## src/rtl/instr_encoder_loader_if.sv

```systemverilog
// Field-bundle handshake plus instruction-memory write port for the RV32I encoder/loader.
// master = bundle source / memory sink, slave = the loader block.
interface instr_encoder_loader_if #(
  parameter int ADDR_W = 6
);
  logic              in_valid;
  logic              in_ready;
  logic [2:0]        cls;
  logic [2:0]        funct3;
  logic [6:0]        funct7;
  logic [4:0]        rd;
  logic [4:0]        rs1;
  logic [4:0]        rs2;
  logic [11:0]       imm;
  logic              imem_we;
  logic [ADDR_W-1:0] imem_addr;
  logic [31:0]       imem_wdata;

  modport master (
    output in_valid, cls, funct3, funct7, rd, rs1, rs2, imm,
    input  in_ready, imem_we, imem_addr, imem_wdata
  );

  modport slave (
    input  in_valid, cls, funct3, funct7, rd, rs1, rs2, imm,
    output in_ready, imem_we, imem_addr, imem_wdata
  );
endinterface

```

## src/rtl/instr_encoder_loader.sv

```systemverilog
// Encodes decoded fields into RV32I words and writes them to imem from BASE_ADDR upward.
// Word appears on the write port one cycle after handshake; in_ready drops during the write cycle (1 word / 2 cycles).
module instr_encoder_loader #(
  parameter int ADDR_W    = 6,
  parameter int BASE_ADDR = 0
) (
  input  logic                        clk,
  input  logic                        rst_n,
  input  logic                        start,
  instr_encoder_loader_if.slave       bus,
  output logic [ADDR_W:0]             count,
  output logic                        busy,
  output logic                        done,
  output logic                        err
);

  typedef enum logic [1:0] {S_IDLE, S_ACCEPT, S_WRITE, S_DONE} state_t;

  localparam logic [6:0] OP_R      = 7'b0110011;
  localparam logic [6:0] OP_LOAD   = 7'b0000011;
  localparam logic [6:0] OP_STORE  = 7'b0100011;
  localparam logic [6:0] OP_BRANCH = 7'b1100011;
  localparam logic [6:0] OP_IALU   = 7'b0010011;

  localparam logic [ADDR_W-1:0] BASE_A  = ADDR_W'(BASE_ADDR);
  localparam logic [ADDR_W:0]   FULL_M1 = (ADDR_W+1)'((1 << ADDR_W) - 1);

  state_t state;

  // Branch imm carries offset[12:1], so imm[11]=bit12, imm[10]=bit11, imm[9:4]=bits10:5, imm[3:0]=bits4:1.
  function automatic logic [31:0] encode(
    input logic [2:0]  c,
    input logic [2:0]  f3,
    input logic [6:0]  f7,
    input logic [4:0]  d,
    input logic [4:0]  s1,
    input logic [4:0]  s2,
    input logic [11:0] im
  );
    logic [31:0] w;
    w = '0;
    case (c)
      3'd0:    w = {f7, s2, s1, f3, d, OP_R};
      3'd1:    w = {im, s1, f3, d, OP_LOAD};
      3'd2:    w = {im[11:5], s2, s1, f3, im[4:0], OP_STORE};
      3'd3:    w = {im[11], im[9:4], s2, s1, f3, im[3:0], im[10], OP_BRANCH};
      3'd4:    w = {im, s1, f3, d, OP_IALU};
      default: w = '0;
    endcase
    return w;
  endfunction

  always_ff @(posedge clk or negedge rst_n) begin
    if (!rst_n) begin
      state          <= S_IDLE;
      bus.in_ready   <= 1'b0;
      bus.imem_we    <= 1'b0;
      bus.imem_addr  <= '0;
      bus.imem_wdata <= '0;
      count          <= '0;
      busy           <= 1'b0;
      done           <= 1'b0;
      err            <= 1'b0;
    end else begin
      case (state)
        S_IDLE, S_DONE: begin
          if (start) begin
            state        <= S_ACCEPT;
            count        <= '0;
            err          <= 1'b0;
            done         <= 1'b0;
            busy         <= 1'b1;
            bus.in_ready <= 1'b1;
          end
        end
        S_ACCEPT: begin
          // in_ready is always high here, so in_valid alone marks a transfer.
          if (bus.in_valid) begin
            case (bus.cls)
              3'd5, 3'd6: err <= 1'b1;
              3'd7: begin
                state        <= S_DONE;
                done         <= 1'b1;
                busy         <= 1'b0;
                bus.in_ready <= 1'b0;
              end
              default: begin
                state          <= S_WRITE;
                bus.in_ready   <= 1'b0;
                bus.imem_we    <= 1'b1;
                bus.imem_addr  <= BASE_A + count[ADDR_W-1:0];
                bus.imem_wdata <= encode(bus.cls, bus.funct3, bus.funct7,
                                         bus.rd, bus.rs1, bus.rs2, bus.imm);
              end
            endcase
          end
        end
        S_WRITE: begin
          bus.imem_we <= 1'b0;
          count       <= count + 1'b1;
          if (count == FULL_M1) begin
            state <= S_DONE;
            done  <= 1'b1;
            busy  <= 1'b0;
          end else begin
            state        <= S_ACCEPT;
            bus.in_ready <= 1'b1;
          end
        end
        default: state <= S_IDLE;
      endcase
    end
  end

endmodule

```

## src/flat_wrapper.sv

```systemverilog
// flat-port wrapper written by rule: the top's interface ports become plain ports
module instr_encoder_loader_flat 
#(
  parameter int ADDR_W    = 6,
  parameter int BASE_ADDR = 0
)
  (clk, rst_n, start, count, busy, done, err, bus_in_valid, bus_cls, bus_funct3, bus_funct7, bus_rd, bus_rs1, bus_rs2, bus_imm, bus_in_ready, bus_imem_we, bus_imem_addr, bus_imem_wdata);
  instr_encoder_loader_if #(.ADDR_W(ADDR_W)) bus_i ();
  input  logic clk;
  input  logic rst_n;
  input  logic start;
  output logic [ADDR_W:0] count;
  output logic busy;
  output logic done;
  output logic err;
  input wire logic [$bits(bus_i.in_valid)-1:0] bus_in_valid;
  input wire logic [$bits(bus_i.cls)-1:0] bus_cls;
  input wire logic [$bits(bus_i.funct3)-1:0] bus_funct3;
  input wire logic [$bits(bus_i.funct7)-1:0] bus_funct7;
  input wire logic [$bits(bus_i.rd)-1:0] bus_rd;
  input wire logic [$bits(bus_i.rs1)-1:0] bus_rs1;
  input wire logic [$bits(bus_i.rs2)-1:0] bus_rs2;
  input wire logic [$bits(bus_i.imm)-1:0] bus_imm;
  output wire logic [$bits(bus_i.in_ready)-1:0] bus_in_ready;
  output wire logic [$bits(bus_i.imem_we)-1:0] bus_imem_we;
  output wire logic [$bits(bus_i.imem_addr)-1:0] bus_imem_addr;
  output wire logic [$bits(bus_i.imem_wdata)-1:0] bus_imem_wdata;
  assign bus_i.in_valid = bus_in_valid;
  assign bus_i.cls = bus_cls;
  assign bus_i.funct3 = bus_funct3;
  assign bus_i.funct7 = bus_funct7;
  assign bus_i.rd = bus_rd;
  assign bus_i.rs1 = bus_rs1;
  assign bus_i.rs2 = bus_rs2;
  assign bus_i.imm = bus_imm;
  assign bus_in_ready = bus_i.in_ready;
  assign bus_imem_we = bus_i.imem_we;
  assign bus_imem_addr = bus_i.imem_addr;
  assign bus_imem_wdata = bus_i.imem_wdata;
  instr_encoder_loader #(.ADDR_W(ADDR_W), .BASE_ADDR(BASE_ADDR)) u_core (.clk(clk), .rst_n(rst_n), .start(start), .bus(bus_i), .count(count), .busy(busy), .done(done), .err(err));
endmodule
```

## config.mk

```make
export PLATFORM = asap7
export DESIGN_NAME = instr_encoder_loader_flat
export DESIGN_NICKNAME = d
export VERILOG_FILES = /design/src/rtl/instr_encoder_loader_if.sv /design/src/rtl/instr_encoder_loader.sv /design/src/flat_wrapper.sv
export SDC_FILE = /design/constraint.sdc
export NUM_CORES = 1
export LEC_CHECK = 0
export ABC_CLOCK_PERIOD_IN_PS = 230
export BUFFER_PORTS_ARGS = -buffer_cell BUFx2_ASAP7_75t_R
export CORE_MARGIN = 1.2
export CORE_UTILIZATION = 48
export CORNER = BC
export DETAILED_ROUTE_END_ITERATION = 8
export GPL_TIMING_DRIVEN = 0
export PLACE_DENSITY = 0.78
export SETUP_SLACK_MARGIN = 10.0
export SYNTH_ARGS = -nofsm -noshare
export SYNTH_HDL_FRONTEND = slang
export SYNTH_SLANG_ARGS = --single-unit
export TNS_END_PERCENT = 10
```

## constraint.sdc

```tcl
# times in ps, capacitances in fF
create_clock -name clk -period 230 [get_ports clk]
set_clock_uncertainty 15 [all_clocks]
set_input_delay 23 -clock clk [delete_from_list [all_inputs] [get_ports clk]]
set_output_delay 23 -clock clk [all_outputs]
set_load 5 [all_outputs]
```

==> metrics, run 1 <==
status=finished, final reports clean; Clock Sinks=49; vias per inst=a little under 6; Hold Fails Final Rpt=0; post-DP HPWL=719 µm; flops & latches, synth=49; worst path buffer plus inverter count=2; # IOs=94; DRT antenna net count=0; Die ar.=roughly 140 µm²; Yosys top cell area share=0.439; M3 wire len=roughly 460 µm; top cells by area, synth=DFFASRHQNx1, INVx1, OA21x2, AND2x2, AO21x1; TNS Setup=0 ps; Clk Latency, worst-skew pair=40 ps; Die Span X=~12 µm; fin crit share=0.975; row count=34; WHS=2.19 ps; H-tree Lvls=2; Iter 0 DRT Violations=116; Worst Path Required=244 ps; Crit Path Category=flip-flop to flip-flop; CP Depth=7; Slew Viols, Final=0; pre-CTS WS=-2.68 ps; average wire per standard cell=~1.6 µm; PnR worst setup slack=slightly below 6 ps; RSZ-0062 raised after global routing=yes; CTS tree=done; slew margin rel.=0.503; CTS buffer count=5; CP Launch Type=flip-flop; cell leakage power=between 20 and 30 nW; M2 wire length=345 µm; CP max stage cell=DFFASRHQNx1; Clock Path Buffers=2; Tot Pwr=just under 2 mW; Hold Path Cell Cnt=4; Syn Inst Count=between 300 and 400; crit-path leading delay family=simple AND/OR/NAND/NOR gates; Root Buffer=BUFx2; Worst path max stage delay=50 ps; Highest Clock Rate=4.46 GHz; Max VDD drop=8970 µV; worst-path fanout max=8; Warnings, synthesis=1; area grow syn2layout=34.6%; fin util=0.667; Initial Utilization=0.496; total track usage=0.0859; critical path cell sequence=BUFx3, NAND2x1, OA211x2, OR5x2, BUFx6f, NAND2x1, OA21x2; crit path DAT=about 240 ps; final std cells w/o fill=589; Hold Path Class=input port to flip-flop; asr flop ratio synth=1.00; first-pass GRT wire length=1.57 mm; minimum clock period=~220 ps; GPL Wtd Cong=0.550; final setup violating endpoints=0; ys flop type=DFFASRHQNx1; CP Capture Type=flip-flop; nets@finish=roughly 570; sequential share of the synthesized area=0.439; M4 wire len=100 µm; diodes inserted=0; placed cell count=540; grt total ovfl=0; slew of the pin with the lowest slew margin=159 ps; post-synth top area cell=DFFASRHQNx1; Residual DRC=0; WL final=954 µm; share of cells above drive strength 1=0.466; Max Cap Viol=0; die height=11.8 µm; post-synth cell types=27; Mapped Area=42.3 µm²; count leader, synth=INVx1; pin count of the biggest net entering global routing=50; pwr dens=34200 nW/µm²; top cells by count, synth=INVx1, DFFASRHQNx1, OA21x2; CORE AREA=between 80 and 90 µm²; CTS clock-pin slew for the worst setup and hold paths=31 ps; vias in the first global route=3342; buffers added on ports=89; post-place instance area=about 53 µm²; first-pass iteration count of the detailed router=4; most used cell, CP=NAND2x1; final instance area=roughly 57 µm²; vias=3491; average instance area after synthesis=0.127 µm²; r2r worst-path depth=7
timing repair:
item / in CTS / in global routing
endpoints found under the hold margin: 39 / 3
hold buffers: 28 / 3
setup endpoints to repair: 33 / 35
setup buffers: 8 / 2
gates resized for setup: 5 / 0
pin swaps: 3 / 0
cloned: 1 / 0
kinds of logic (layout without fill, tap and decap cells):
kind of cell / count (synthesis) / count (layout) / synth area share
simple gates: 97 / 97 / 0.204
buf+inv: 97 / 235 / 0.125
compound gates: 87 / 87 / 0.222
flops: 49 / 49 / 0.439
other cells: 2 / 51 / 0.00207
xor+xnor: 2 / 2 / 0.00793
area by class of cell:
cell class / instances / area (µm²)
Timing Repair Buffer: 131 / 9.70
Tie cell: 51 / 2.23
Tap cell: 68 / 1.98
Sequential cell: 49 / 18.6
Clock buffer: 7 / 0.612
Fill cell: 498 / 28.4
Inverter: 77 / 3.37
Multi-Input combinational cell: 186 / 18.4
Buffer: 20 / 2.04
power breakdown:
| part | switching (mW) | internal (mW) | leakage [nW] |
|---|---|---|---|
| clock network | 0.0965 | 0.0548 | 0.413 |
| registers | 0.0598 | 0.517 | 5.63 |
| logic | 0.648 | 0.568 | 23.2 |
| total | 0.805 | 1.14 | 29.2 |
routing by layer:
layer	up-vias	GRT usage	share of wire
M7	-	0	0
M6	0	0	0
M5	0	0.0286	0.049
M4	50	0.0276	0.10
M3	232	0.175	0.48
M2	1822	0.189	0.36
M1	1387	-	-
tightest hold or removal path: cells and delay by family:
kind                   cells  cell delay [ps]
buffers and inverters      3               35
AO/OA/AOI/OAI              1               14
cells in the final DEF (no fill, tap or decap):
master,n
BUFx8,1
TIELOx1,2
TIEHIx1,49
NAND2x2,1
OR5x2,1
OR3x1,15
BUFx2,139
DFFASRHQNx1,49
XOR2x1,1
AND2x2,22
AO21x1,22
NAND2x1,21
XNOR2x2,1
AOI21x1,3
OR2x2,13
OA21x2,32
BUFx3,10
AOI211x1,6
OAI21x1,1
AO32x1,10
OR4x1,3
NOR2x1,7
BUFx6f,8
OA211x2,13
AND4x2,1
INVx1,77
OR3x2,1
AND3x1,12
path summary, 6_finish.rpt:
| path | startpoint | endpoint | slack, ps |
|---|---|---|---|
| worst max-delay path | u_core.state[0] | u_core.bus.imem_wdata[11] | 6 |
| worst min-delay path | bus_funct3[0] | u_core.bus.imem_wdata[12] | 2 |
| worst max register to register | u_core.state[0] | u_core.bus.imem_wdata[11] | 6 |
| worst min register to register | u_core.busy | u_core.busy | 24 |
| max in group asynchronous | rst_n | u_core.bus.imem_wdata[15] | 162 |
| min in group asynchronous | rst_n | u_core.bus.imem_addr[5] | 4 |
sequential cells by signal (all words and copies together), names as in the netlist:
register and flops:
u_core.bus.imem_wdata 29, u_core.count 7, u_core.bus.imem_addr 6, u_core.state 2, u_core.bus.imem_we 1, u_core.bus.in_ready 1, u_core.busy 1, u_core.done 1
u_core.err 1
(Power assumes the default switching activity.)
==> run 2, diff against run 1 <==
Settings changed: SETUP_SLACK_MARGIN 10.0 to unset.
==> run 2 against run 1 <==
  * Sequential power is essentially flat
  * Combinational power is essentially flat
  * Die area is the same
  * Sequential cell count is the same
  * Clock power grew 6%
  * Maximum frequency shrank 0.61%
==> metrics, run 2 (synthesized netlist as in run 1, its figures left out) <==
DRT antenna net count=0 (unchanged); Worst Path Required=244 ps (about the same); GPL Wtd Cong=0.547 (-0.42%); total track usage=0.0853 (-0.000605); post-place instance area=52.9 µm² (unchanged); Hold Path Class=input port to flip-flop; CTS tree=done; Tot Pwr=1.92 mW (-1.0%); CP max stage cell=DFFASRHQNx1; share of cells above drive strength 1=0.462 (-0.00398); final instance area=56.6 µm² (-0.54%); WHS=3.00 ps (+0.814 ps); Max VDD drop=8210 µV (-8.5%); Clock Path Buffers=2 (unchanged); status=finished, final reports clean; Clock Sinks=49 (unchanged); Root Buffer=BUFx2; buffers added on ports=89 (unchanged); WL final=944 µm (-1.0%); most common cell after layout, fill and taps aside=BUFx2; worst path buffer plus inverter count=2 (unchanged); minimum clock period=226 ps (+1.37 ps); Initial Utilization=0.496 (unchanged); CTS clock-pin slew for the worst setup and hold paths=32 ps (about the same); row count=34 (unchanged); vias in the first global route=3380 (+1.1%); die height=11.8 µm (unchanged); pin count of the biggest net entering global routing=50 (unchanged); Worst path max stage delay=50 ps (about the same); crit path DAT=240 ps (+2 ps); crit-path leading delay family=simple AND/OR/NAND/NOR gates; worst-path fanout max=10 (+2); Largest register FFs=29 (unchanged); diodes inserted=0 (unchanged); # IOs=94 (unchanged); Most flops, register=u_core.bus.imem_wdata; final setup violating endpoints=0 (unchanged); Die Span X=11.8 µm (unchanged); Slew Viols, Final=0 (unchanged); post-DP HPWL=715 µm (-0.47%); Clk Latency, worst-skew pair=42 ps (+2 ps); final std cells w/o fill=587 (-0.34%); Hold Fails Final Rpt=0 (unchanged); slew margin rel.=0.509 (+0.00568); slew of the pin with the lowest slew margin=157 ps (-1.82 ps); Residual DRC=0 (unchanged); cell leakage power=28.8 nW (-1.4%); TNS Setup=0 ps (unchanged); first-pass GRT wire length=1.56 mm (-0.64%); vias=3508 (+0.49%); average wire per standard cell=1.61 µm (-0.71%); Highest Clock Rate=4.43 GHz (-0.61%); area grow syn2layout=33.9%; fin crit share=0.981 (+0.00598); Die ar.=139 µm² (unchanged); critical path cell sequence=BUFx3, NAND2x1, OA211x2, OR5x2, BUFx6f, NAND2x1, OA21x2; nets@finish=562 (-0.53%); Max Cap Viol=0 (unchanged); CP Launch Type=flip-flop; Largest regs=u_core.bus.imem_wdata x29, u_core.count x7, u_core.bus.imem_addr x6; CORE AREA=85.3 µm² (unchanged); pwr dens=34000 nW/µm² (-0.51%); H-tree Lvls=2 (unchanged); CP Capture Type=flip-flop; vias per inst=5.98 (+0.83%); Iter 0 DRT Violations=38 (-67%); first-pass iteration count of the detailed router=3 (-1); CTS buffer count=5 (unchanged); placed cell count=540 (unchanged); most used cell, CP=NAND2x1; leading cell types in the layout, fill and taps excluded=BUFx2, INVx1, DFFASRHQNx1, TIEHIx1, OA21x2; Crit Path Category=flip-flop to flip-flop; grt total ovfl=0 (unchanged)
==> run 2: cell types whose count changed in the layout (fill, tap and decap cells not counted), sizes merged <==
cell  change
BUF       -3
INV       +1
==> run 2: where the power goes <==
group | switching, mW | internal, mW | total [mW] | leakage (nW)
Clock | 0.102 | 0.0574 | 0.160 | 0.462
Combinational | 0.645 | 0.544 | 1.19 | 22.7
Sequential | 0.0581 | 0.517 | 0.575 | 5.63
Total | 0.806 | 1.12 | 1.92 | 28.8
==> run 2: repair_timing <==
action | CTS | global route
hold buffers | 34 | 0
gates cloned | 0 | 0
setup endpoints to repair | 13 | 6
setup buffers | 3 | 2
gates resized for setup | 2 | 1
endpoints found under the hold margin | 48 | 0
pin swaps | 2 | 1
==> run 2: area by class of cell <==
cell class / count / area, µm²
multi-input combinational: 186 / 18.3
fill: 490 / 28.7
clock buffer: 7 / 0.612
sequential: 49 / 18.6
buffer: 20 / 2.01
timing repair buffer: 128 / 9.40
clock inverter: 1 / 0.0729
tie: 51 / 2.23
inverter: 77 / 3.37
tap: 68 / 1.98
==> run 2: stage by stage <==
step / utilization / worst slack [ps]
6_report: 0.664 / 4.43
3_5_place_dp: 0.620 / -5.72
4_1_cts: 0.661 / 0.738
5_1_grt: 0.664 / -0.558
3_3_place_gp: 0.620 / -4.33
2_1_floorplan: - / 9.64
==> run 2: per-layer routing <==
metal	global-route usage	vias to the layer above	wire, µm	share of wire
M4	0.0311	48	94	0.10
M3	0.171	192	451	0.48
M7	0	-	0	0
M6	0	0	0	0
M5	0.0252	0	42	0.044
M2	0.190	1885	355	0.38
M1	-	1383	-	-
==> run 2: path summary, 6_finish.rpt <==
check | start | endpoint | slack (ps) | depth (start not counted)
setup reg to reg | u_core.state[0] | u_core.bus.imem_wdata[9] | 4 | 7
min in group asynchronous | rst_n | u_core.bus.imem_addr[5] | 5 | 2
hold reg to reg | u_core.busy | u_core.busy | 23 | 1
max in group asynchronous | rst_n | u_core.bus.imem_wdata[10] | 163 | 2
setup / recovery | u_core.state[0] | u_core.bus.imem_wdata[9] | 4 | 7
hold / removal | bus_rd[1] | u_core.bus.imem_wdata[8] | 3 | 4
==> run 2: worst min-delay path, cell delays in order <==
cell    delay, ps
BUFx2          10
BUFx2          13
AO32x1         12
OA21x2         16
==> run 3, diff against run 2 <==
--- a/config.mk
+++ b/config.mk
@@ -14,4 +14,6 @@
 export GPL_TIMING_DRIVEN = 0
 export PLACE_DENSITY = 0.78
+export SKIP_LAST_GASP = 1
+export SLEW_MARGIN = 5
 export SYNTH_ARGS = -nofsm -noshare
 export SYNTH_HDL_FRONTEND = slang
--- a/constraint.sdc
+++ b/constraint.sdc
@@ -4,3 +4,3 @@
 set_input_delay 23 -clock clk [delete_from_list [all_inputs] [get_ports clk]]
 set_output_delay 23 -clock clk [all_outputs]
-set_load 5 [all_outputs]
+set_load 10 [all_outputs]
==> run 3 against run 2 <==
  * Cell area is 0.15% lower
  * Worst hold slack better by 0.26 ps
  * Largest power group unchanged
  * Maximum frequency increased by 0.37%
  * Highest routed layer unchanged
==> metrics, run 3 (synthesized netlist as in run 1, its figures left out) <==
leading cell types in the layout, fill and taps excluded=BUFx2, INVx1, DFFASRHQNx1, TIEHIx1, OA21x2; PnR worst setup slack=5.27 ps (+0.838 ps); worst path buffer plus inverter count=3 (+1); Clk Latency, worst-skew pair=41 ps (about the same); Crit Path Category=flip-flop to flip-flop; worst setup path end=u_core.bus.imem_wdata[30]; Worst path max stage delay=50 ps (about the same); r2r worst-path depth=8 (+1); vias=3480 (-0.80%); M2 wire length=354 µm (-0.28%); critical path cell sequence=BUFx3, NAND2x1, OA211x2, OR3x2, NOR2x1, BUFx6f, BUFx4f, OA21x2; GPL Wtd Cong=0.547 (unchanged); flop-to-flop setup slack=5 ps (about the same); crit path DAT=238 ps (-2 ps); row count=34 (unchanged); Highest Clock Rate=4.45 GHz (+0.37%); Max Cap Viol=0 (unchanged); die height=11.8 µm (unchanged); post-place instance area=52.9 µm² (unchanged); post-DP HPWL=715 µm (unchanged); status=finished, final reports clean; nets@finish=561 (-0.18%); share of cells above drive strength 1=0.461 (-0.00104); CP Launch Type=flip-flop; vias in the first global route=3380 (unchanged); fin crit share=0.977 (-0.00365); pre-CTS WS=-5.72 ps (unchanged); CTS clock-pin slew for the worst setup and hold paths=32 ps (about the same); most common cell after layout, fill and taps aside=BUFx2; DRT antenna net count=0 (unchanged); Die Span X=11.8 µm (unchanged); Max VDD drop=10100 µV (+23%); CTS buffer count=5 (unchanged); minimum clock period=225 ps (-0.838 ps); worst-path fanout max=10 (unchanged); H-tree Lvls=2 (unchanged); Slew Viols, Final=0 (unchanged); Clock Sinks=49 (unchanged); area grow syn2layout=33.7%; Fillers=494 (+0.82%); pin count of the biggest net entering global routing=50 (unchanged); R2R Path End=u_core.bus.imem_wdata[30]; vias per inst=5.94 (-0.63%); Most flops, register=u_core.bus.imem_wdata; fin util=0.663 (-0.00103); Clock Path Buffers=2 (unchanged); M4 wire len=95 µm (+1.1%); CP Capture Type=flip-flop; Register Area=18.6 µm² (unchanged); Largest register FFs=29 (unchanged); Largest regs=u_core.bus.imem_wdata x29, u_core.count x7, u_core.bus.imem_addr x6; # IOs=94 (unchanged); average wire per standard cell=1.60 µm (-0.25%); Worst Path Required=243 ps (about the same); CP Depth=8 (+1); Iter 0 DRT Violations=44 (+16%); total track usage=0.0853 (unchanged); crit-path leading delay family=buffers and inverters; buffers added on ports=89 (unchanged); Initial Utilization=0.496 (unchanged); first-pass iteration count of the detailed router=3 (unchanged); slew of the pin with the lowest slew margin=158 ps (+1.10 ps); Hold Path Class=input port to flip-flop; RSZ-0062 raised after global routing=no; slew margin rel.=0.505 (-0.00343); pwr dens=38300 nW/µm² (+13%); final setup violating endpoints=0 (unchanged); diodes inserted=0 (unchanged); CTS tree=done; CP max stage cell=DFFASRHQNx1; first-pass GRT wire length=1.56 mm (unchanged); R2R Path Start=u_core.state[0]; Residual DRC=0 (unchanged); WL final=940 µm (-0.42%); Hold Fails Final Rpt=0 (unchanged); CORE AREA=85.3 µm² (unchanged); Root Buffer=BUFx2; final instance area=56.5 µm² (-0.15%); Tot Pwr=2.17 mW (+13%); highest routed metal layer=M5; cell leakage power=28.7 nW (-0.36%); grt total ovfl=0 (unchanged); Die ar.=139 µm² (unchanged); CP Launch Point=u_core.state[0]; M3 wire len=448 µm (-0.67%); multi-input logic area=18.3 µm² (unchanged)
## run 3: report_power, final
part           switching, mW  total (mW)  internal [mW]
combinational          0.891        1.43          0.542
clock                  0.102       0.159         0.0574
sequential            0.0580       0.575          0.517
## run 3: timing repair
item | in CTS | in global routing
resized for setup | 1 | 2
endpoints found under the setup margin | 13 | 6
endpoints found under the hold margin | 48 | 0
setup buffers | 3 | 1
pin swaps | 1 | 1
hold buffers | 34 | 0
## run 3: layout make-up
class                      count  area share
sequential                    49       0.329
multi-input combinational    186       0.325
timing repair buffer         127       0.165
inverter                      77      0.0596
tie                           51      0.0395
buffer                        20      0.0356
tap                           68      0.0351
clock buffer                   7      0.0108
clock inverter                 1     0.00129
## run 3: worst min-delay path by stage
stage	from	end	slack, ps	depth (start not counted)
2_1_floorplan	rst_n	u_core.bus.imem_addr[0]	-9	0
3_3_place_gp	u_core.bus.imem_wdata[1]	u_core.bus.imem_wdata[1]	22	1
3_5_place_dp	u_core.bus.imem_wdata[1]	u_core.bus.imem_wdata[1]	23	1
4_1_cts	bus_rd[1]	u_core.bus.imem_wdata[8]	3	4
5_1_grt	bus_rd[2]	u_core.bus.imem_wdata[9]	1	4
6_report	bus_rd[1]	u_core.bus.imem_wdata[8]	3	4
## run 3: through the flow
step / hold WS (ps) / cells / TNS, ps
6_report: 3.27 / 586 / 0
5_1_grt: 1.47 / 586 / 0
4_1_cts: 2.74 / 585 / -6.30
3_5_place_dp: 22.6 / 540 / -46.3
3_3_place_gp: 22.4 / 540 / -34.1
2_1_floorplan: -8.90 / 383 / 0
## run 3: tightest hold or removal path: cells and delay by family
kind / cells / cell delay (ps)
buffers and inverters: 2 / 23
AOI/OAI and AO/OA: 2 / 28
## run 3: routing by layer
metal | GRT usage | vias to the layer above
M7 | 0 | -
M5 | 0.0252 | 0
M3 | 0.171 | 196
M4 | 0.0311 | 50
M6 | 0 | 0
M2 | 0.190 | 1853
M1 | - | 1381
